The PDK used here is ASAP7 with modified .lib files: the timing, capacitance and power values were changed, while the .lef, .gds and wire RC files are unchanged. All results below are for the modified .lib, and differ from what the original PDK gives.

File: src/rtl/change_dispense_ctrl.sv
// Greedy change dispenser: paces one coin eject request at a time (25/10/5 cents).
// Optional macro INVENTORY_EN adds per-denomination coin inventory with fallback and err_short.
`timescale 1ns/1ps
module change_dispense_ctrl #(
  parameter int CHANGE_W   = 32,
  parameter int CNT_W      = 9,
  parameter int INV_W      = 8,
  parameter int MAX_CHANGE = 12775
) (
  input  logic                clk,
  input  logic                rst,
  input  logic                start,
  input  logic [CHANGE_W-1:0] change,
  input  logic                coin_ack,
  input  logic                load_inv,
  input  logic [INV_W-1:0]    inv_q,
  input  logic [INV_W-1:0]    inv_d,
  input  logic [INV_W-1:0]    inv_n,
  output logic                coin_req,
  output logic [1:0]          coin_sel,
  output logic                busy,
  output logic                done,
  output logic [CNT_W-1:0]    quarters,
  output logic [CNT_W-1:0]    dimes,
  output logic [CNT_W-1:0]    nickels,
  output logic                err_inexact,
  output logic                err_range,
  output logic                err_short
);

  typedef enum logic [2:0] {IDLE, LOAD, SEL, REQ, FIN} state_t;

  localparam logic [CHANGE_W-1:0] MAX_C = CHANGE_W'(MAX_CHANGE);
  localparam logic [CHANGE_W-1:0] Q_VAL = CHANGE_W'(25);
  localparam logic [CHANGE_W-1:0] D_VAL = CHANGE_W'(10);
  localparam logic [CHANGE_W-1:0] N_VAL = CHANGE_W'(5);

  localparam logic [1:0] SEL_Q = 2'b01;
  localparam logic [1:0] SEL_D = 2'b10;
  localparam logic [1:0] SEL_N = 2'b11;

  state_t              state, state_nxt;
  logic [CHANGE_W-1:0] remaining;
  logic [1:0]          sel_r, sel_nxt;
  logic                q_ok, d_ok, n_ok;
  logic                load_now;
  logic                accept;

  function automatic logic [CHANGE_W-1:0] coin_value(input logic [1:0] s);
    case (s)
      SEL_Q:   coin_value = Q_VAL;
      SEL_D:   coin_value = D_VAL;
      SEL_N:   coin_value = N_VAL;
      default: coin_value = '0;
    endcase
  endfunction

`ifdef INVENTORY_EN
  logic [INV_W-1:0] inv_q_cnt, inv_d_cnt, inv_n_cnt;

  assign q_ok     = (inv_q_cnt != '0);
  assign d_ok     = (inv_d_cnt != '0);
  assign n_ok     = (inv_n_cnt != '0);
  assign load_now = load_inv;

  always_ff @(posedge clk) begin
    if (rst) begin
      inv_q_cnt <= '0;
      inv_d_cnt <= '0;
      inv_n_cnt <= '0;
      err_short <= 1'b0;
    end else begin
      if (state == IDLE && load_inv) begin
        inv_q_cnt <= inv_q;
        inv_d_cnt <= inv_d;
        inv_n_cnt <= inv_n;
      end else if (state == REQ && coin_ack) begin
        case (sel_r)
          SEL_Q:   inv_q_cnt <= inv_q_cnt - INV_W'(1);
          SEL_D:   inv_d_cnt <= inv_d_cnt - INV_W'(1);
          SEL_N:   inv_n_cnt <= inv_n_cnt - INV_W'(1);
          default: ;
        endcase
      end
      if (accept)
        err_short <= 1'b0;
      else if (state == SEL && state_nxt == FIN)
        err_short <= (remaining >= N_VAL);
    end
  end
`else
  logic unused_inv;

  assign q_ok       = 1'b1;
  assign d_ok       = 1'b1;
  assign n_ok       = 1'b1;
  assign load_now   = 1'b0;
  assign err_short  = 1'b0;
  assign unused_inv = ^{load_inv, inv_q, inv_d, inv_n};
`endif

  // A simultaneous inventory load takes priority over a start request.
  assign accept = (state == IDLE) && start && !load_now;

  always_comb begin
    state_nxt = state;
    sel_nxt   = sel_r;
    case (state)
      IDLE: if (accept) state_nxt = LOAD;
      LOAD: state_nxt = (remaining > MAX_C) ? FIN : SEL;
      SEL: begin
        if (remaining >= Q_VAL && q_ok) begin
          sel_nxt   = SEL_Q;
          state_nxt = REQ;
        end else if (remaining >= D_VAL && d_ok) begin
          sel_nxt   = SEL_D;
          state_nxt = REQ;
        end else if (remaining >= N_VAL && n_ok) begin
          sel_nxt   = SEL_N;
          state_nxt = REQ;
        end else begin
          state_nxt = FIN;
        end
      end
      REQ:     if (coin_ack) state_nxt = SEL;
      FIN:     state_nxt = IDLE;
      default: state_nxt = IDLE;
    endcase
  end

  always_ff @(posedge clk) begin
    if (rst) begin
      state       <= IDLE;
      sel_r       <= 2'b00;
      remaining   <= '0;
      quarters    <= '0;
      dimes       <= '0;
      nickels     <= '0;
      err_inexact <= 1'b0;
      err_range   <= 1'b0;
    end else begin
      state <= state_nxt;
      sel_r <= sel_nxt;
      case (state)
        IDLE: begin
          if (accept) begin
            remaining   <= change;
            quarters    <= '0;
            dimes       <= '0;
            nickels     <= '0;
            err_inexact <= 1'b0;
            err_range   <= 1'b0;
          end
        end
        LOAD: if (remaining > MAX_C) err_range <= 1'b1;
        SEL: begin
          if (state_nxt == FIN)
            err_inexact <= (remaining != '0) && (remaining < N_VAL);
        end
        REQ: begin
          if (coin_ack) begin
            remaining <= remaining - coin_value(sel_r);
            case (sel_r)
              SEL_Q:   quarters <= quarters + CNT_W'(1);
              SEL_D:   dimes    <= dimes + CNT_W'(1);
              SEL_N:   nickels  <= nickels + CNT_W'(1);
              default: ;
            endcase
          end
        end
        default: ;
      endcase
    end
  end

  // Handshake outputs decode straight from state so the SEL cycle always separates requests.
  assign coin_req = (state == REQ);
  assign coin_sel = (state == REQ) ? sel_r : 2'b00;
  assign busy     = (state == LOAD) || (state == SEL) || (state == REQ);
  assign done     = (state == FIN);

endmodule

File: config.mk
export PLATFORM = asap7
export DESIGN_NAME = change_dispense_ctrl
export DESIGN_NICKNAME = d
export VERILOG_FILES = /design/src/rtl/change_dispense_ctrl.sv
export SDC_FILE = /design/constraint.sdc
export NUM_CORES = 1
export LEC_CHECK = 0
export BUFFER_PORTS_ARGS = -buffer_cell BUFx2_ASAP7_75t_R
export CELL_PAD_IN_SITES_DETAIL_PLACEMENT = 0
export CELL_PAD_IN_SITES_GLOBAL_PLACEMENT = 1
export CORE_ASPECT_RATIO = 0.8
export CORE_MARGIN = 1
export CORE_UTILIZATION = 44
export CORNER = WC
export CTS_CLUSTER_DIAMETER = 30
export DETAILED_ROUTE_END_ITERATION = 16
export PLACE_DENSITY = 0.86
export SLEW_MARGIN = 20
export SYNTH_ARGS = -nofsm -noshare
export SYNTH_HDL_FRONTEND = slang
export SYNTH_SLANG_ARGS = --single-unit
export WC_NLDM_LIB_FILES = /design/modified/asap7sc7p5t_AO_RVT_SS_nldm_211120.lib /design/modified/asap7sc7p5t_INVBUF_RVT_SS_nldm_220122.lib /design/modified/asap7sc7p5t_OA_RVT_SS_nldm_211120.lib /design/modified/asap7sc7p5t_SIMPLE_RVT_SS_nldm_211120.lib /design/modified/asap7sc7p5t_SEQ_RVT_SS_nldm_220123.lib
File: constraint.sdc
# times in ps, capacitances in fF
create_clock -name clk -period 870 [get_ports clk]
set_input_delay 261 -clock clk [delete_from_list [all_inputs] [get_ports clk]]
set_output_delay 261 -clock clk [all_outputs]
set_load 5 [all_outputs]
File: asap7_excerpts/config.mk
# Excerpt of asap7/config.mk
# A value set with ?= is a default, which the design's own settings replace.
export DONT_USE_CELLS          = *x1p*_ASAP7* *xp*_ASAP7*
export DONT_USE_CELLS          += SDF* ICG*
export PLACE_DENSITY ?= 0.60
export MIN_ROUTING_LAYER       ?= M2
export MIN_CLK_ROUTING_LAYER   ?= M4
export MAX_ROUTING_LAYER       ?= M7
File: asap7_excerpts/tech.lef
# Excerpt of asap7/lef/asap7_tech_1x_201209.lef
LAYER M2
  TYPE ROUTING ;
  DIRECTION HORIZONTAL ;
  WIDTH 0.018 ;
  PITCH 0.045 0.036 ;
END M2
LAYER M3
  TYPE ROUTING ;
  DIRECTION VERTICAL ;
  PITCH 0.036 ;
  WIDTH 0.018 ;
END M3
LAYER M4
  TYPE ROUTING ;
  DIRECTION HORIZONTAL ;
  PITCH 0.048 ;
  WIDTH 0.024 ;
END M4
LAYER M5
  TYPE ROUTING ;
  DIRECTION VERTICAL ;
  PITCH 0.048 ;
  WIDTH 0.024 ;
END M5
LAYER M6
  TYPE ROUTING ;
  DIRECTION HORIZONTAL ;
  PITCH 0.064 ;
  WIDTH 0.032 ;
END M6
LAYER M7
  TYPE ROUTING ;
  DIRECTION VERTICAL ;
  PITCH 0.064 ;
  WIDTH 0.032 ;
  TYPE ROUTING ;
  DIRECTION VERTICAL ;
END M7
# Excerpt of asap7/lef/asap7sc7p5t_28_R_1x_220121a.lef
SITE asap7sc7p5t
  CLASS CORE ;
  SIZE 0.054 BY 0.270 ;
END asap7sc7p5t
File: asap7_excerpts/setRC.tcl
# Excerpt of asap7/setRC.tcl
# kohm/um and fF/um, for estimates until the routed wires are extracted.
set_layer_rc -layer M2 -resistance 4.62311E-02 -capacitance 1.84542E-01
set_layer_rc -layer M3 -resistance 3.63251E-02 -capacitance 1.53955E-01
set_layer_rc -layer M4 -resistance 2.03083E-02 -capacitance 1.89434E-01
set_layer_rc -layer M5 -resistance 1.93005E-02 -capacitance 1.71593E-01
set_layer_rc -layer M6 -resistance 1.18619E-02 -capacitance 1.76146E-01
set_layer_rc -layer M7 -resistance 1.25311E-02 -capacitance 1.47030E-01
set_wire_rc -signal -resistance 3.23151E-02 -capacitance 1.73323E-01
set_wire_rc -clock -resistance 5.13971E-02 -capacitance 1.44549E-01
File: asap7_excerpts/modified/cells.lib
/* Modified .lib (not the original ASAP7 values) */
/* An excerpt, not the whole library; the values are the modified ones that the flow read. It holds,
   for a selection of cell families, the type with the most total area after synthesis (run 1). Some
   cells of the worst setup path after synthesis (run 1) are included. Some of that path's arcs have
   their delay table, with only the index points near the path's slews and loads. The other tables
   are samples, cut to their first index points. All files have the units and conditions of the
   first. Other cells, attributes and tables are omitted. */
/* /design/modified/asap7sc7p5t_AO_RVT_SS_nldm_211120.lib (modified) */
library (asap7sc7p5t_AO_RVT_SS_nldm_211120) {
  delay_model : table_lookup;
  capacitive_load_unit (1,ff);
  leakage_power_unit : "1pW";
  time_unit : "1ps";
  voltage_unit : "1V";
  nom_voltage : 0.63;
  lu_table_template (delay_template_7x7_x1) {
    variable_1 : input_net_transition;
    variable_2 : total_output_net_capacitance;
  }
  cell (AOI21x1_ASAP7_75t_R) {
    area : 0.11664;
    leakage_power () {
      value : 4178.26;
    }
    pin (Y) {
      direction : output;
      function : "(!A1 * !B) + (!A2 * !B)";
      timing () {
        related_pin : "A1";
        timing_sense : negative_unate;
        timing_type : combinational;
        cell_rise (delay_template_7x7_x1) {
          index_1 ("5, 10, 20");
          index_2 ("0.36, 0.72");
          values ( \
            "15.8987, 19.1436", \
            "17.4681, 20.7365", \
            "20.4381, 23.8661" \
          );
        }
      }
    }
    pin (A1) {
      direction : input;
      capacitance : 1.06033;
      rise_capacitance : 1.05143;
      fall_capacitance : 1.06033;
    }
    pin (A2) {
      direction : input;
      capacitance : 0.911913;
      rise_capacitance : 0.911913;
      fall_capacitance : 0.909596;
    }
    pin (B) {
      direction : input;
      capacitance : 1.09834;
      rise_capacitance : 1.09834;
      fall_capacitance : 1.09617;
    }
  }
}
/* /design/modified/asap7sc7p5t_INVBUF_RVT_SS_nldm_220122.lib (modified) */
library (asap7sc7p5t_INVBUF_RVT_SS_nldm_211120) {
  lu_table_template (delay_template_7x7_x1) {
    variable_1 : input_net_transition;
    variable_2 : total_output_net_capacitance;
  }
  cell (BUFx2_ASAP7_75t_R) {
    area : 0.0729;
    leakage_power () {
      value : 2696.84;
    }
    pin (Y) {
      direction : output;
      function : "A";
    }
    pin (A) {
      direction : input;
      capacitance : 0.5065;
      rise_capacitance : 0.5065;
      fall_capacitance : 0.506375;
    }
  }
  cell (BUFx3_ASAP7_75t_R) {
    area : 0.08748;
    pin (Y) {
      direction : output;
      function : "A";
      timing () {
        related_pin : "A";
        timing_sense : positive_unate;
        timing_type : combinational;
        cell_rise (delay_template_7x7_x1) {
          index_1 ("40, 80");
          index_2 ("11.52, 23.04");
          values ( \
            "74.5782, 107.125", \
            "87.8489, 120.279" \
          );
        }
      }
    }
    pin (A) {
      direction : input;
      capacitance : 0.587707;
      rise_capacitance : 0.587656;
      fall_capacitance : 0.587707;
    }
  }
  cell (INVx1_ASAP7_75t_R) {
    area : 0.04374;
    leakage_power () {
      value : 1371.89;
    }
    pin (Y) {
      direction : output;
      function : "!A";
      timing () {
        related_pin : "A";
        timing_sense : negative_unate;
        timing_type : combinational;
        cell_fall (delay_template_7x7_x1) {
          index_1 ("20, 40");
          index_2 ("2.88, 5.76, 11.52");
          values ( \
            "27.4123, 43.1878, 74.6218", \
            "36.0743, 51.8359, 83.2" \
          );
        }
      }
    }
    pin (A) {
      direction : input;
      capacitance : 0.625067;
      rise_capacitance : 0.625067;
      fall_capacitance : 0.624361;
    }
  }
}
/* /design/modified/asap7sc7p5t_OA_RVT_SS_nldm_211120.lib (modified) */
library (asap7sc7p5t_OA_RVT_SS_nldm_211120) {
  lu_table_template (delay_template_7x7_x1) {
    variable_1 : input_net_transition;
    variable_2 : total_output_net_capacitance;
  }
  cell (OA211x2_ASAP7_75t_R) {
    area : 0.11664;
    leakage_power () {
      value : 5117.96;
    }
    pin (Y) {
      direction : output;
      function : "(A1 * B * C) + (A2 * B * C)";
      timing () {
        related_pin : "A1";
        timing_sense : positive_unate;
        timing_type : combinational;
        cell_rise (delay_template_7x7_x1) {
          index_1 ("5, 10");
          index_2 ("1.44, 2.88");
          values ( \
            "51.8324, 60.771", \
            "53.7333, 62.65" \
          );
        }
      }
    }
    pin (A1) {
      direction : input;
      capacitance : 0.502295;
      rise_capacitance : 0.49956;
      fall_capacitance : 0.502295;
    }
    pin (A2) {
      direction : input;
      capacitance : 0.534357;
      rise_capacitance : 0.534357;
      fall_capacitance : 0.533858;
    }
    pin (B) {
      direction : input;
      capacitance : 0.405086;
      rise_capacitance : 0.405086;
      fall_capacitance : 0.399528;
    }
    pin (C) {
      direction : input;
      capacitance : 0.416423;
      rise_capacitance : 0.416423;
      fall_capacitance : 0.408779;
    }
  }
}
/* /design/modified/asap7sc7p5t_SIMPLE_RVT_SS_nldm_211120.lib (modified) */
library (asap7sc7p5t_SIMPLE_RVT_SS_nldm_211120) {
  lu_table_template (delay_template_7x7_x1) {
    variable_1 : input_net_transition;
    variable_2 : total_output_net_capacitance;
  }
  power_lut_template (power_template_7x7_x1) {
    variable_1 : input_transition_time;
    variable_2 : total_output_net_capacitance;
  }
  cell (AND2x2_ASAP7_75t_R) {
    area : 0.08748;
    pin (Y) {
      direction : output;
      function : "(A * B)";
      timing () {
        related_pin : "B";
        timing_sense : positive_unate;
        timing_type : combinational;
        cell_rise (delay_template_7x7_x1) {
          index_1 ("80, 160, 320");
          index_2 ("2.88, 5.76");
          values ( \
            "67.7233, 80.4543", \
            "83.8513, 96.3663", \
            "105.11, 118.318" \
          );
        }
      }
    }
    pin (A) {
      direction : input;
      capacitance : 0.54147;
      rise_capacitance : 0.54147;
      fall_capacitance : 0.528956;
    }
    pin (B) {
      direction : input;
      capacitance : 0.593369;
      rise_capacitance : 0.592764;
      fall_capacitance : 0.593369;
    }
  }
  cell (AND3x1_ASAP7_75t_R) {
    area : 0.08748;
    leakage_power () {
      value : 2246.62;
    }
    pin (Y) {
      direction : output;
      function : "(A * B * C)";
      internal_power () {
        related_pin : "C";
        rise_power (power_template_7x7_x1) {
          index_1 ("5, 10, 20");
          index_2 ("0.72, 1.44, 2.88");
          values ( \
            "0.0565397, 0.0586407, 0.0608011", \
            "0.0551904, 0.0572447, 0.0594029", \
            "0.0533108, 0.0552351, 0.0573469" \
          );
        }
      }
    }
    pin (A) {
      direction : input;
      capacitance : 0.663888;
      rise_capacitance : 0.661926;
      fall_capacitance : 0.663888;
    }
    pin (B) {
      direction : input;
      capacitance : 0.618471;
      rise_capacitance : 0.618471;
      fall_capacitance : 0.607401;
    }
    pin (C) {
      direction : input;
      capacitance : 0.617515;
      rise_capacitance : 0.617515;
      fall_capacitance : 0.604305;
    }
  }
  cell (MAJx2_ASAP7_75t_R) {
    area : 0.13122;
    leakage_power () {
      value : 4358.85;
    }
    pin (Y) {
      direction : output;
      function : "(A * B) + (A * C) + (B * C)";
      timing () {
        related_pin : "A";
        timing_sense : positive_unate;
        timing_type : combinational;
        cell_rise (delay_template_7x7_x1) {
          index_1 ("5, 10");
          index_2 ("1.44, 2.88");
          values ( \
            "26.3193, 31.2076", \
            "27.5854, 32.4601" \
          );
        }
      }
    }
    pin (A) {
      direction : input;
      capacitance : 0.817144;
      rise_capacitance : 0.816723;
      fall_capacitance : 0.817144;
    }
    pin (B) {
      direction : input;
      capacitance : 1.53796;
      rise_capacitance : 1.52561;
      fall_capacitance : 1.53796;
    }
    pin (C) {
      direction : input;
      capacitance : 1.29745;
      rise_capacitance : 1.29745;
      fall_capacitance : 1.29494;
    }
  }
  cell (NAND2x1_ASAP7_75t_R) {
    area : 0.08748;
    leakage_power () {
      value : 2529.35;
    }
    pin (Y) {
      direction : output;
      function : "(!A) + (!B)";
      timing () {
        related_pin : "A";
        timing_sense : negative_unate;
        timing_type : combinational;
        cell_rise (delay_template_7x7_x1) {
          index_1 ("5, 10");
          index_2 ("0.72, 1.44, 2.88");
          values ( \
            "17.0587, 22.4678, 33.058", \
            "18.9325, 24.388, 35.0222" \
          );
        }
      }
      internal_power () {
        related_pin : "B";
        rise_power (power_template_7x7_x1) {
          index_1 ("5, 10, 20");
          index_2 ("0.72, 1.44, 2.88");
          values ( \
            "0.103739, 0.106984, 0.109344", \
            "0.0994783, 0.103541, 0.106355", \
            "0.0961698, 0.0983614, 0.102464" \
          );
        }
      }
    }
    pin (A) {
      direction : input;
      capacitance : 1.31336;
      rise_capacitance : 1.31336;
      fall_capacitance : 1.26724;
    }
    pin (B) {
      direction : input;
      capacitance : 1.31271;
      rise_capacitance : 1.31258;
      fall_capacitance : 1.31271;
    }
  }
  cell (NOR2x1_ASAP7_75t_R) {
    area : 0.08748;
    leakage_power () {
      value : 2150.52;
    }
    pin (Y) {
      direction : output;
      function : "(!A * !B)";
      timing () {
        related_pin : "A";
        timing_sense : negative_unate;
        timing_type : combinational;
        cell_rise (delay_template_7x7_x1) {
          index_1 ("5, 10");
          index_2 ("0.72, 1.44");
          values ( \
            "12.2713, 16.3634", \
            "13.7076, 17.83" \
          );
        }
      }
    }
    pin (A) {
      direction : input;
      capacitance : 1.15645;
      rise_capacitance : 1.1231;
      fall_capacitance : 1.15645;
    }
    pin (B) {
      direction : input;
      capacitance : 1.17545;
      rise_capacitance : 1.17545;
      fall_capacitance : 1.17334;
    }
  }
  cell (OR3x1_ASAP7_75t_R) {
    area : 0.08748;
    leakage_power () {
      value : 2295.32;
    }
    pin (Y) {
      direction : output;
      function : "(A) + (B) + (C)";
      timing () {
        related_pin : "C";
        timing_sense : positive_unate;
        timing_type : combinational;
        cell_fall (delay_template_7x7_x1) {
          index_1 ("40, 80");
          index_2 ("1.44, 2.88");
          values ( \
            "55.4759, 64.4735", \
            "61.5917, 70.8082" \
          );
        }
      }
    }
    pin (A) {
      direction : input;
      capacitance : 0.686474;
      rise_capacitance : 0.686474;
      fall_capacitance : 0.685549;
    }
    pin (B) {
      direction : input;
      capacitance : 0.638629;
      rise_capacitance : 0.630386;
      fall_capacitance : 0.638629;
    }
    pin (C) {
      direction : input;
      capacitance : 0.63928;
      rise_capacitance : 0.628112;
      fall_capacitance : 0.63928;
    }
  }
  cell (TIELOx1_ASAP7_75t_R) {
    area : 0.04374;
    leakage_power () {
      value : 3.27125;
    }
    pin (L) {
      direction : output;
      function : "0";
    }
  }
  cell (XNOR2x2_ASAP7_75t_R) {
    area : 0.16038;
    leakage_power () {
      value : 9118.29;
    }
    pin (Y) {
      direction : output;
      function : "(A * B) + (!A * !B)";
      timing () {
        related_pin : "A";
        timing_sense : positive_unate;
        timing_type : combinational;
        when : "B";
        cell_rise (delay_template_7x7_x1) {
          index_1 ("5, 10");
          index_2 ("1.44, 2.88, 5.76");
          values ( \
            "47.0498, 55.7329, 70.7357", \
            "49.0024, 57.6885, 72.6928" \
          );
        }
      }
    }
    pin (A) {
      direction : input;
      capacitance : 1.11872;
      rise_capacitance : 1.11771;
      fall_capacitance : 1.11872;
    }
    pin (B) {
      direction : input;
      capacitance : 1.0649;
      rise_capacitance : 1.0649;
      fall_capacitance : 0.959324;
    }
  }
}
/* /design/modified/asap7sc7p5t_SEQ_RVT_SS_nldm_220123.lib (modified) */
library (asap7sc7p5t_SEQ_RVT_SS_nldm_220123) {
  lu_table_template (delay_template_7x7) {
    variable_1 : input_net_transition;
    variable_2 : total_output_net_capacitance;
  }
  power_lut_template (passive_power_template_7x1) {
    variable_1 : input_transition_time;
  }
  cell (DFFHQNx1_ASAP7_75t_R) {
    area : 0.2916;
    leakage_power () {
      value : 4029.75;
    }
    pin (QN) {
      direction : output;
      function : "IQN";
      timing () {
        related_pin : "CLK";
        timing_sense : non_unate;
        timing_type : rising_edge;
        cell_rise (delay_template_7x7) {
          index_1 ("5, 10");
          index_2 ("1.44, 2.88, 5.76");
          values ( \
            "67.3505, 78.3612, 96.939", \
            "68.9361, 79.952, 98.5266" \
          );
        }
      }
    }
    pin (CLK) {
      direction : input;
      capacitance : 0.527033;
      rise_capacitance : 0.526949;
      fall_capacitance : 0.527033;
      internal_power () {
        when : "(!D * !QN)";
        fall_power (passive_power_template_7x1) {
          index_1 ("5, 10, 20");
          values ( \
            "0.243703, 0.242567, 0.240355" \
          );
        }
      }
    }
    pin (D) {
      direction : input;
      capacitance : 0.619177;
      rise_capacitance : 0.619177;
      fall_capacitance : 0.612015;
    }
    ff (IQN,IQNN) {
      clocked_on : "CLK";
      next_state : "!D";
    }
  }
}
The following results are with the modified .lib, not the original.
-- Yosys cells after proc, flatten, opt, wreduce, memory -nomap -nowiden
Cells that the tools add are included.
- output and inout bits: 35
- bits in registers: 66
- bits of input ports: 61
- word-level logic and storage cells: 82
- muxes and demuxes: 33
- eq/ne operators: 15
- add/sub/neg operators: 4
- order comparisons: 5
- reductions and logical operators: 17
- operator list (cell ; count):
    32-bit two-way mux ; 5
    32-bit one-hot mux with 2 select lines ; 1
    9-bit two-way mux ; 7
    9-bit one-hot mux with 2 select lines ; 3
    32-bit by 3-bit >= comparator with 1-bit output (second input constant) ; 1
    32-bit by 4-bit >= comparator with 1-bit output (second input constant) ; 1
    32-bit by 5-bit >= comparator with 1-bit output (second input constant) ; 1
    32-bit by 14-bit > comparator with 1-bit output (second input constant) ; 1
    32-bit by 3-bit less-than comparator with 1-bit output (second input constant) ; 1
    32-bit nonzero test ; 1
    32-bit subtractor ; 1
    9-bit by 1-bit adder with 9-bit output (second input constant) ; 3
    3-bit two-way mux ; 6
    5-bit one-hot mux with 3 select lines ; 1
    3-bit one-hot mux with 4 select lines ; 1
    4-bit AND reduction ; 3
    3-bit AND reduction ; 3
    2-bit two-way mux ; 4
    2-bit by 1-bit inequality test with 1-bit output (second input constant) ; 4
    3-bit by 2-bit equality test with 1-bit output (second input constant) ; 2
    3-bit equality test (second input constant) ; 2
    2-bit inequality test (second input constant) ; 3
    2-bit nonzero test ; 3
    2-bit equality test (second input constant) ; 2
    other kinds (9) ; 14

-- Logic depth before layout (Yosys ltp)
Gate-level depths: netlist (run 1).
- depth in word-level cells: 8
- mapped depth: 13
- gate-level depth less buffers: 9

-- Worst setup path after synthesis (run 1)
Ideal clock, no wire load.
- path kind: reg2out
- from: register state[2]
- to: output port coin_sel[1]
- path buffers: 2
- data required time: 609.0 ps
- setup slack: 151.8 ps
- stages on the path, launching flop included: 7
- arrival: 457.2 ps
- cells stage by stage: DFFHQNx1 -> INVx1 -> OR3x1 -> INVx2 -> BUFx2 -> BUFx3 -> AND2x2
- longest elaborated chain between the ends: 2
- RTL lines (item ; line ; source):
    start: declaration ; 42 ; state_t state, state_nxt;
    start signal: assignment ; 142 ; state <= state_nxt;
    3-bit by 2-bit equality test with 1-bit output ; -- ;
    via coin_req ; 19 ; output logic coin_req,
    2-bit two-way mux ; 178 ; assign coin_sel = (state == REQ) ? sel_r : 2'b00;
    end: declaration ; 20 ; output logic [1:0] coin_sel,
The timed path passes the listed nets, and every way through them passes these cells.

-- Final worst setup path (run 1)
- from: register state[2]
- to: output port coin_sel[0]
- longest elaborated chain between the ends: 2
- RTL lines (item ; line):
    3-bit by 2-bit equality test with 1-bit output ; 178
    2-bit two-way mux ; 178
Every way passes these cells.

-- Cells and area after synthesis (run 1), for the excerpt's cell types
- instances and area (cell ; count ; area (µm²)):
    DFFHQNx1 ; 66 ; 19.246
    AND3x1 ; 42 ; 3.674
    AND2x2 ; 39 ; 3.412
    NAND2x1 ; 39 ; 3.412
    OR3x1 ; 39 ; 3.412
    INVx1 ; 54 ; 2.362
    AOI21x1 ; 19 ; 2.216
    OA211x2 ; 19 ; 2.216
    NOR2x1 ; 23 ; 2.012
    BUFx2 ; 27 ; 1.968
    XNOR2x2 ; 12 ; 1.925
    BUFx3 ; 15 ; 1.312
    MAJx2 ; 2 ; 0.262
    TIELOx1 ; 1 ; 0.044
    other types (31) ; 182 ; 21.054
    total ; 579 ; 68.526

-- Cell delays on the worst setup path before layout (run 1)
Ideal clock, no wire load.
- path kind: reg2out
- launch clock arrival: 0.0 ps
- arc by arc (cell ; pins ; edge in and out ; input transition (ps) ; fanout ; load capacitance (fF) ; arc delay (ps) ; output arrival (ps)):
    DFFHQNx1 ; CLK->QN ; rise->rise ; 0.0 ; 3 ; 1.75 ; 68.1 ; 68.1
    INVx1 ; A->Y ; rise->fall ; 38.1 ; 7 ; 4.52 ; 44.2 ; 112.3
    OR3x1 ; C->Y ; fall->fall ; 57.1 ; 3 ; 2.20 ; 62.9 ; 175.2
    INVx2 ; A->Y ; fall->rise ; 34.0 ; 10 ; 5.83 ; 38.5 ; 213.8
    BUFx2 ; A->Y ; rise->rise ; 53.4 ; 10 ; 6.16 ; 74.0 ; 287.7
    BUFx3 ; A->Y ; rise->rise ; 65.0 ; 10 ; 13.90 ; 89.6 ; 377.3
    AND2x2 ; B->Y ; rise->rise ; 94.3 ; 1 ; 5.00 ; 79.9 ; 457.2
- arrival: 457.2 ps
- data required time: 609.0 ps
- setup slack: 151.8 ps

The following results are with the modified .lib, not the original.
==> reports/qor.txt, run 1 <==
Status - finished, final reports clean
Worst-Skew Late Latency - 131 ps
First DRT Iteration DRCs - 180
GRT Util Overall - 9.04%
Setup TNS - 0 ps
Max VDD drop - 811 uV
Critical-path cell list - INVx1 > OR3x1 > INVx4 > AND2x2 > BUFx2
Synth warnings - 1
Hold violation total from the final report - 0
H-tree depth - 3
Die area - 210 um^2
Multi-input gate area - 42.5 um^2
Final setup violation count - 0
Syn Nets - 641
CP Buf/Inv Count - 3
Most common cell after layout, fill and taps aside - BUFx2
Seq/Total Area, Yosys - 28.1%
Post-DP HPWL - 1130 um
Most frequent cells in the layout - BUFx2 (77), DFFHQNx1 (66), INVx1 (53)
Core ar. - 154 um^2
Largest net degree at the start of global routing - 48
Reg2reg end - remaining[22]$_SDFFE_PP0P_
Die Wd - 16.0 um
Unrepaired setup endpoints after global routing - false
Area of the mapped netlist - 68.5 um^2
WHS - 83.9 ps
Asr flop ratio synth - 0%
CTS Root Cell - BUFx4
Cell Rows - 41
Total clock sinks - 66
Fillers - 831
Starting density of the core - 44.6%
Vias in the first global route - 5004
Minimum clock period - 766 ps
CTS buffer count - 9
Tcrit/Tclk final - 88.1%
Routed WL per cell - 2.19 um
Flop2flop setup slack - 165 ps
R2R Path Start - sel_r[0]$_SDFFE_PP0P_
CP top delay family - buffers and inverters
Fmax - 1310 MHz
CP arrival - 505 ps
Hold Crit Class - reg2reg
Crit-path max FO - 16
WHS Path Cells - 1
Final #Nets - 687
Crit path kind - reg2out
Setup Slack @ Placement - 88.4 ps
Syn Inst Count - 579
Startpoint Class - flop
DRT antenna net count - 0
Hold Startpoint - err_range$_SDFFE_PP0P_
Hold Buf Count CTS - 0
Setup bufs post-CTS - 0
Total number of vias - 5556
Ranking of synthesized cells by area - DFFHQNx1 (28%), AND3x1 (5.4%), AND2x2 (5.0%)
Worst-case reg-to-reg path depth - 8
Detailed Route WL - 1560 um
Fin area - 75.4 um^2
Max Cap Viol - 0
# IOs - 96
Top_reg_cell synth - DFFHQNx1
Final global-route overflow total - 0
Dpl cells - 696
Final WS setup - 104 ps
Vias per std cell - 7.80
CP Capture Type - output port
Area after DPL - 73.1 um^2
DIE HEIGHT - 13.2 um
Post-synth top area cell - DFFHQNx1
Yosys cell types - 45
Final Max Slew Viols - 0
Number of synthesized register bits - 66
First-pass GRT wire length - 2460 um
Worst Tran Pin Value - 198 ps
Share of the synthesized area in the top cell type - 28.1%
Cts repair resizes - 0
DRC viols - 0
Buffers on Ports - 69
Clock Tree Buf Depth - 2
Antenna Cells - 0
Worst-path clk slew - 53 ps
Post-synthesis area per instance - 0.118 um^2
PD cells - 1880 mW/mm^2
Seq. cell area - 19.2 um^2
Critical path's largest stage delay - 79 ps
Syn-to-layout area delta - 10.0%
Pleak - 1730 nW
Global placement routability congestion - 0.572
Final Non-Filler Cells - 712
Slowest stage cell on the critical path - DFFHQNx1
DR pass1 iterations - 4
CTS tree - done
Critical Path RT - 609 ps
Clock Skew - 9.70 ps
Relative slew slack - 38.1%
Hold worst-path end - err_range$_SDFFE_PP0P_
Share of cells above drive strength 1 - 34.0%
stage by stage:
step / total power [mW] / util [%]
after floorplan: 0.0810 / -
after global placement: 0.0861 / 47.6
after detailed placement: 0.0867 / 47.6
after CTS: 0.141 / 49.1
after global routing: 0.146 / 49.1
final: 0.142 / 49.1
how the worst max path moves through the flow:
stage                                   start                         end  slack, ps  depth (start not counted)
after floorplan           state[2]$_SDFF_PP0_                 coin_sel[1]        152                          6
after global placement                  start  remaining[18]$_SDFFE_PP0P_         93                          8
after detailed placement                start  remaining[18]$_SDFFE_PP0P_         88                          8
after CTS                 state[2]$_SDFF_PP0_                 coin_sel[0]        100                          5
after global routing      state[2]$_SDFF_PP0_                 coin_sel[0]         79                          5
final                     state[2]$_SDFF_PP0_                 coin_sel[0]        104                          5
final cells by class:
type                            count  area share (%)
Tie cell                            1          0.0580
Multi-Input combinational cell    407            56.3
Clock inverter                      3           0.367
Sequential cell                    66            25.5
Clock buffer                       13            2.61
Timing Repair Buffer               84            8.57
Tap cell                           82            3.17
Inverter                           56            3.36
synth_stat cells, drive strengths merged (7+ instances only):
| cell | instances |
|---|---|
| AND2 | 40 |
| AND3 | 42 |
| AND4 | 34 |
| AND5 | 11 |
| AO21 | 23 |
| AO221 | 7 |
| AO32 | 10 |
| AOI21 | 19 |
| BUF | 49 |
| DFFHQN | 66 |
| INV | 56 |
| NAND2 | 39 |
| NOR2 | 23 |
| OA21 | 17 |
| OA211 | 19 |
| OAI21 | 16 |
| OR2 | 11 |
| OR3 | 39 |
| OR4 | 13 |
| OR5 | 9 |
| XNOR2 | 14 |
logic make-up after synthesis:
logic type,share of synthesized area [%]
and+or+nand+nor,35.8
adders and majority gates,0.681
AOI/OAI and AO/OA,22.0
buffers and inverters,9.87
DFF,28.1
xor gates and xnor gates,3.55
other,0.0638
power by group:
group / internal [mW] / switching (mW)
clock: 0.0233 / 0.0324
sequential: 0.0404 / 0.00652
combinational: 0.0130 / 0.0241
total: 0.0767 / 0.0631
layer usage:
metal	share of wire, %	track usage [%]	routed length (um)	vias up
M1	-	-	-	2157
M2	41	22.3	639	2994
M3	47	16.6	729	354
M4	9.7	3.07	151	51
M5	2.6	2.32	41	0
M6	0	0	0	0
M7	0	0	0	-
registers in the layout, summed over array words and instances (netlist names):
name         flops
state            3
nickels          9
sel_r            2
err_range        1
quarters         9
remaining       32
dimes            9
err_inexact      1
No activity file was read; power rests on OpenSTA's default activity.
==> run 2, diff against run 1 <==
MAX_ROUTING_LAYER = M5   (was default)
The following results are with the modified .lib, not the original.
==> run 2 against run 1 <==
Compared with the run above:
- cell area is 0.64% lower
- total power down 5.4%
- combinational power is essentially flat
- count of clock-buffer cells in the layout shrank 2
- clock power fell by 14%
- routed wire length shrank 0.19%
- critical endpoint unchanged
==> reports/qor.txt, run 2 (synthesized netlist as in run 1, its figures left out) <==
Status - finished, final reports clean (unchanged)
Crit path kind - reg2out (unchanged)
First DRT Iteration DRCs - 131 (was 180)
Routed WL per cell - 2.19 um (about the same)
Max VDD drop - 695 uV (was 811 uV)
Hold Startpoint - err_range$_SDFFE_PP0P_ (unchanged)
CTS tree - done (unchanged)
Most common cell after layout, fill and taps aside - BUFx2 (unchanged)
Tcrit/Tclk final - 87.8% (was 88.1%)
Minimum clock period - 764 ps (was 766 ps)
Worst-Skew Late Latency - 130 ps (was 131 ps)
Biggest register - remaining (unchanged)
Area after DPL - 73.1 um^2 (unchanged)
Final WS setup - 106 ps (was 104 ps)
Setup TNS - 0 ps (unchanged)
DIE HEIGHT - 13.2 um (unchanged)
Detailed Route WL - 1560 um (about the same)
R2R Path Start - sel_r[0]$_SDFFE_PP0P_ (unchanged)
Vias per std cell - 7.84 (was 7.80)
Max reg flops - 32 (unchanged)
CP arrival - 503 ps (was 505 ps)
First-pass GRT wire length - 2480 um (was 2460 um)
Most frequent cells in the layout - BUFx2 (77), DFFHQNx1 (66), INVx1 (53) (unchanged)
Hold Crit Class - reg2reg (unchanged)
Crit-path max FO - 16 (unchanged)
Final global-route overflow total - 0 (unchanged)
Wire length on M2 - 639 um (unchanged)
Max Cap Viol - 0 (unchanged)
Buffers on Ports - 69 (unchanged)
Relative slew slack - 45.1% (was 38.1%)
Core ar. - 154 um^2 (unchanged)
Cell Rows - 41 (unchanged)
Share of cells above drive strength 1 - 33.9% (was 34.0%)
Hold Buf Count CTS - 0 (unchanged)
WL M4 - 163 um (was 151 um)
Total clock sinks - 66 (unchanged)
Setup Slack @ Placement - 93.3 ps (was 88.4 ps)
Critical path's largest stage delay - 79 ps (about the same)
Slowest stage cell on the critical path - DFFHQNx1 (unchanged)
Fin area - 74.9 um^2 (was 75.4 um^2)
Startpoint Class - flop (unchanged)
Starting density of the core - 44.6% (unchanged)
Final setup violation count - 0 (unchanged)
Cts repair resizes - 0 (unchanged)
Antenna Cells - 0 (unchanged)
Pleak - 1720 nW (was 1730 nW)
DR pass1 iterations - 4 (unchanged)
H-tree depth - 3 (unchanged)
Final Max Slew Viols - 0 (unchanged)
Clock Skew - 7.83 ps (was 9.70 ps)
Post-DP HPWL - 1120 um (was 1130 um)
Syn-to-layout area delta - 9.32% (was 10.0%)
Unrepaired setup endpoints after global routing - false (unchanged)
CP Launch Point - state[2]$_SDFF_PP0_ (unchanged)
GRT Util Overall - 11.7% (was 9.04%)
WL M3 - 709 um (was 729 um)
Vias in the first global route - 5039 (was 5004)
Hold violation total from the final report - 0 (unchanged)
Setup bufs post-CTS - 0 (unchanged)
CP Capture Type - output port (unchanged)
Fmax - 1310 MHz (about the same)
Final #Nets - 687 (unchanged)
Global placement routability congestion - 0.615 (was 0.572)
Total number of vias - 5573 (was 5556)
Clock Tree Buf Depth - 2 (unchanged)
Die area - 210 um^2 (unchanged)
Highest Signal Layer - M5 (unchanged)
Critical-path cell list - INVx1 > OR3x1 > INVx4 > AND2x2 > BUFx2 (unchanged)
Worst Tran Pin Value - 176 ps (was 198 ps)
Worst-path clk slew - 51 ps (was 53 ps)
Critical Path RT - 609 ps (about the same)
DRT antenna net count - 0 (unchanged)
CTS Root Cell - BUFx4 (unchanged)
# IOs - 96 (unchanged)
Largest net degree at the start of global routing - 48 (unchanged)
CTS buffer count - 9 (unchanged)
DRC viols - 0 (unchanged)
Die Wd - 16.0 um (unchanged)
PD cells - 1790 mW/mm^2 (was 1880 mW/mm^2)
## run 2: final cells by class
| class | count | area (um^2) |
|---|---|---|
| Multi-Input combinational cell | 407 | 42.5 |
| Tie cell | 1 | 0.0437 |
| Sequential cell | 66 | 19.2 |
| Tap cell | 82 | 2.39 |
| Inverter | 56 | 2.54 |
| Timing Repair Buffer | 84 | 6.46 |
| Clock buffer | 11 | 1.44 |
| Fill cell | 827 | 78.7 |
| Clock inverter | 4 | 0.321 |
## run 2: per-layer routing
metal / global-route usage (%) / vias to the layer above
M5: 2.34 / 0
M6: - / 0
M2: 22.4 / 3003
M4: 3.30 / 63
M3: 16.3 / 351
M7: - / -
M1: - / 2156
## run 2: worst paths after layout
check                           depth (start not counted)                    endpoint  slack [ps]
worst max register to register                          8  remaining[22]$_SDFFE_PP0P_         160
worst min register to register                          1      err_range$_SDFFE_PP0P_          84
worst max-delay path                                    5                 coin_sel[0]         106
worst min-delay path                                    1      err_range$_SDFFE_PP0P_          84
## run 2: metrics by stage
| step | instances | power [mW] | utilization, % | hold slack [ps] |
|---|---|---|---|---|
| final | 711 | 0.134 | 48.8 | 83.7 |
| after detailed placement | 696 | 0.0867 | 47.6 | 84.2 |
| after global routing | 711 | 0.139 | 48.8 | 86.1 |
| after global placement | 696 | 0.0861 | 47.6 | 84.3 |
| after floorplan | 579 | 0.0810 | - | 75.5 |
| after CTS | 711 | 0.134 | 48.8 | 84.3 |
## run 2: critical path, delay by kind of cell, from the launching register on
kind                   cells  cell delay (ps)
and+or+nand+nor            2              132
DFF                        1               79
buffers and inverters      3              157
## run 2: power breakdown
group	total (mW)	switching, mW	internal [mW]
registers	0.0471	0.00651	0.0404
logic	0.0386	0.0241	0.0130
clock network	0.0482	0.0308	0.0174
total	0.134	0.0614	0.0708
==> run 3, diff against run 2 <==
clock period = 720 ps   (was 870 ps; I/O delays follow)
The following results are with the modified .lib, not the original.
==> run 3 against run 2 <==
Compared with the run above:
- first-iteration DRC count rose by 91%
- global-route usage fell by 0.084 points
- critical path type unchanged
- via count rose by 1.3%
- largest cell class unchanged
- flip-flop and latch count did not move
==> reports/qor.txt, run 3 (synthesized netlist as in run 1, its figures left out) <==
Total clock sinks - 66 (unchanged)
Die area - 210 um^2 (unchanged)
Hold Buf Count CTS - 0 (unchanged)
Crit-path max FO - 13 (was 16)
Largest net degree at the start of global routing - 48 (unchanged)
R2R Path Start - sel_r[0]$_SDFFE_PP0P_ (unchanged)
Buffers on Ports - 69 (unchanged)
Core ar. - 154 um^2 (unchanged)
CTS buffer count - 9 (unchanged)
Vias in the first global route - 5118 (was 5039)
Worst-case reg-to-reg path depth - 8 (unchanged)
DIE HEIGHT - 13.2 um (unchanged)
WHS Path Cells - 1 (unchanged)
Fin area - 75.6 um^2 (was 74.9 um^2)
CTS tree - done (unchanged)
Routed WL per cell - 2.17 um (was 2.19 um)
Startpoint Class - flop (unchanged)
Hold Startpoint - err_range$_SDFFE_PP0P_ (unchanged)
Tcrit/Tclk final - 97.3%
Wire length on M2 - 604 um (was 639 um)
Vias per std cell - 7.85 (was 7.84)
Most frequent cells in the layout - BUFx2 (79), DFFHQNx1 (66), INVx1 (52) (was BUFx2 (77), DFFHQNx1 (66), INVx1 (53))
CTS Root Cell - BUFx4 (unchanged)
Final #Nets - 694 (was 687)
Clock Power Share - 34.5% (was 36.0%)
WL M4 - 199 um (was 163 um)
Cell Rows - 41 (unchanged)
DR pass1 iterations - 4 (unchanged)
Crit path kind - reg2out (unchanged)
Max Cap Viol - 0 (unchanged)
Die Wd - 16.0 um (unchanged)
Max reg flops - 32 (unchanged)
Unrepaired setup endpoints after global routing - false (unchanged)
DRT antenna net count - 0 (unchanged)
Area after DPL - 73.4 um^2 (was 73.1 um^2)
Fmax - 1430 MHz
Worst-Skew Late Latency - 129 ps (was 130 ps)
Final Max Slew Viols - 0 (unchanged)
DRC viols - 0 (unchanged)
Antenna Cells - 0 (unchanged)
Most common cell after layout, fill and taps aside - BUFx2 (unchanged)
Minimum clock period - 701 ps
Switching Share - 46.6% (was 45.9%)
Starting density of the core - 44.6% (unchanged)
First DRT Iteration DRCs - 250 (was 131)
Hold violation total from the final report - 0 (unchanged)
Total number of vias - 5645 (was 5573)
Hold Crit Class - reg2reg (unchanged)
Share of cells above drive strength 1 - 35.0% (was 33.9%)
CP Capture Type - output port (unchanged)
Worst-path clk slew - 50 ps (was 51 ps)
Flop pwr share - 35.7% (was 35.2%)
Clock Skew - 8.96 ps (was 7.83 ps)
Comb power frac - 29.8% (was 28.8%)
Setup TNS - 0 ps (unchanged)
Relative slew slack - 43.3% (was 45.1%)
P_sw - 73.9 uW (was 61.4 uW)
Detailed Route WL - 1560 um (about the same)
P_int - 82.8 uW (was 70.8 uW)
CP Launch Point - state[0]$_SDFF_PP0_ (was state[2]$_SDFF_PP0_)
Max VDD drop - 991 uV (was 695 uV)
H-tree depth - 3 (unchanged)
GRT Util Overall - 11.7% (about the same)
PD cells - 2100 mW/mm^2 (was 1790 mW/mm^2)
Final setup violation count - 0 (unchanged)
Syn-to-layout area delta - 10.3% (was 9.32%)
Biggest register - remaining (unchanged)
Post-DP HPWL - 1120 um (about the same)
Pleak - 1740 nW (was 1720 nW)
Critical Path RT - 504 ps (was 609 ps)
Final global-route overflow total - 0 (unchanged)
# IOs - 96 (unchanged)
Clock Tree Buf Depth - 2 (unchanged)
Global placement routability congestion - 0.628 (was 0.615)
Status - finished, final reports clean (unchanged)
WL M3 - 705 um (was 709 um)
CP arrival - 485 ps (was 503 ps)
Worst Tran Pin Value - 181 ps (was 176 ps)
First-pass GRT wire length - 2450 um (was 2480 um)
-- run 3: cell count changes in the layout (fill, tap and decap cells not counted), sizes merged --
| cell | change |
|---|---|
| BUF | +6 |
| INV | +2 |
-- run 3: worst max-delay path, cell delays in order (launching register included) --
cell	delay, ps
DFFHQNx1	112
OR3x2	86
INVx5	41
AND2x2	54
BUFx2	59
-- run 3: final timing paths --
check	to	slack, ps
setup / recovery	coin_sel[0]	19
hold / removal	err_range$_SDFFE_PP0P_	87
setup reg to reg	remaining[22]$_SDFFE_PP0P_	29
hold reg to reg	err_range$_SDFFE_PP0P_	87
-- run 3: stage by stage --
step | cells | util (%) | power, mW | setup WS, ps | hold WS [ps]
after floorplan | 579 | - | 0.0976 | 25.8 | 75.5
after global placement | 700 | 47.8 | 0.104 | 43.1 | 83.7
after detailed placement | 700 | 47.8 | 0.105 | 40.0 | 85.1
after CTS | 717 | 48.9 | 0.158 | 9.19 | 85.3
after global routing | 719 | 49.2 | 0.165 | 0.108 | 91.5
final | 719 | 49.2 | 0.158 | 19.5 | 87.0
-- run 3: what timing repair did --
action | in CTS | in global routing
setup endpoints to repair | 2 | 2
gates cloned | 1 | 0
gates resized for setup | 2 | 1
hold endpoints to repair | 0 | 0
setup buffers | 0 | 0
-- run 3: per-layer routing --
metal / vias up / GRT usage [%] / share of wire, %
M1: 2171 / - / -
M2: 3019 / 21.8 / 39
M3: 398 / 16.2 / 45
M4: 57 / 3.57 / 13
M5: 0 / 2.42 / 3.1
M6: 0 / - / 0
M7: - / - / 0
-- run 3: final cells by class --
type	instances	area, um^2
tap	82	2.39
timing repair buffer	90	7.16
inverter	56	2.57
tie	1	0.0437
fill	816	78.1
sequential	66	19.2
clock inverter	5	0.394
timing repair inverter	1	0.0583
multi-input combinational	407	42.5
clock buffer	11	1.21
-- run 3: power by group through the flow --
stage                     clock (mW)  combinational (mW)  sequential (mW)
after floorplan                    0              0.0424           0.0552
after global placement             0              0.0459           0.0582
after detailed placement           0              0.0463           0.0583
after CTS                     0.0551              0.0465           0.0563
after global routing          0.0581              0.0496           0.0569
final                         0.0547              0.0473           0.0565
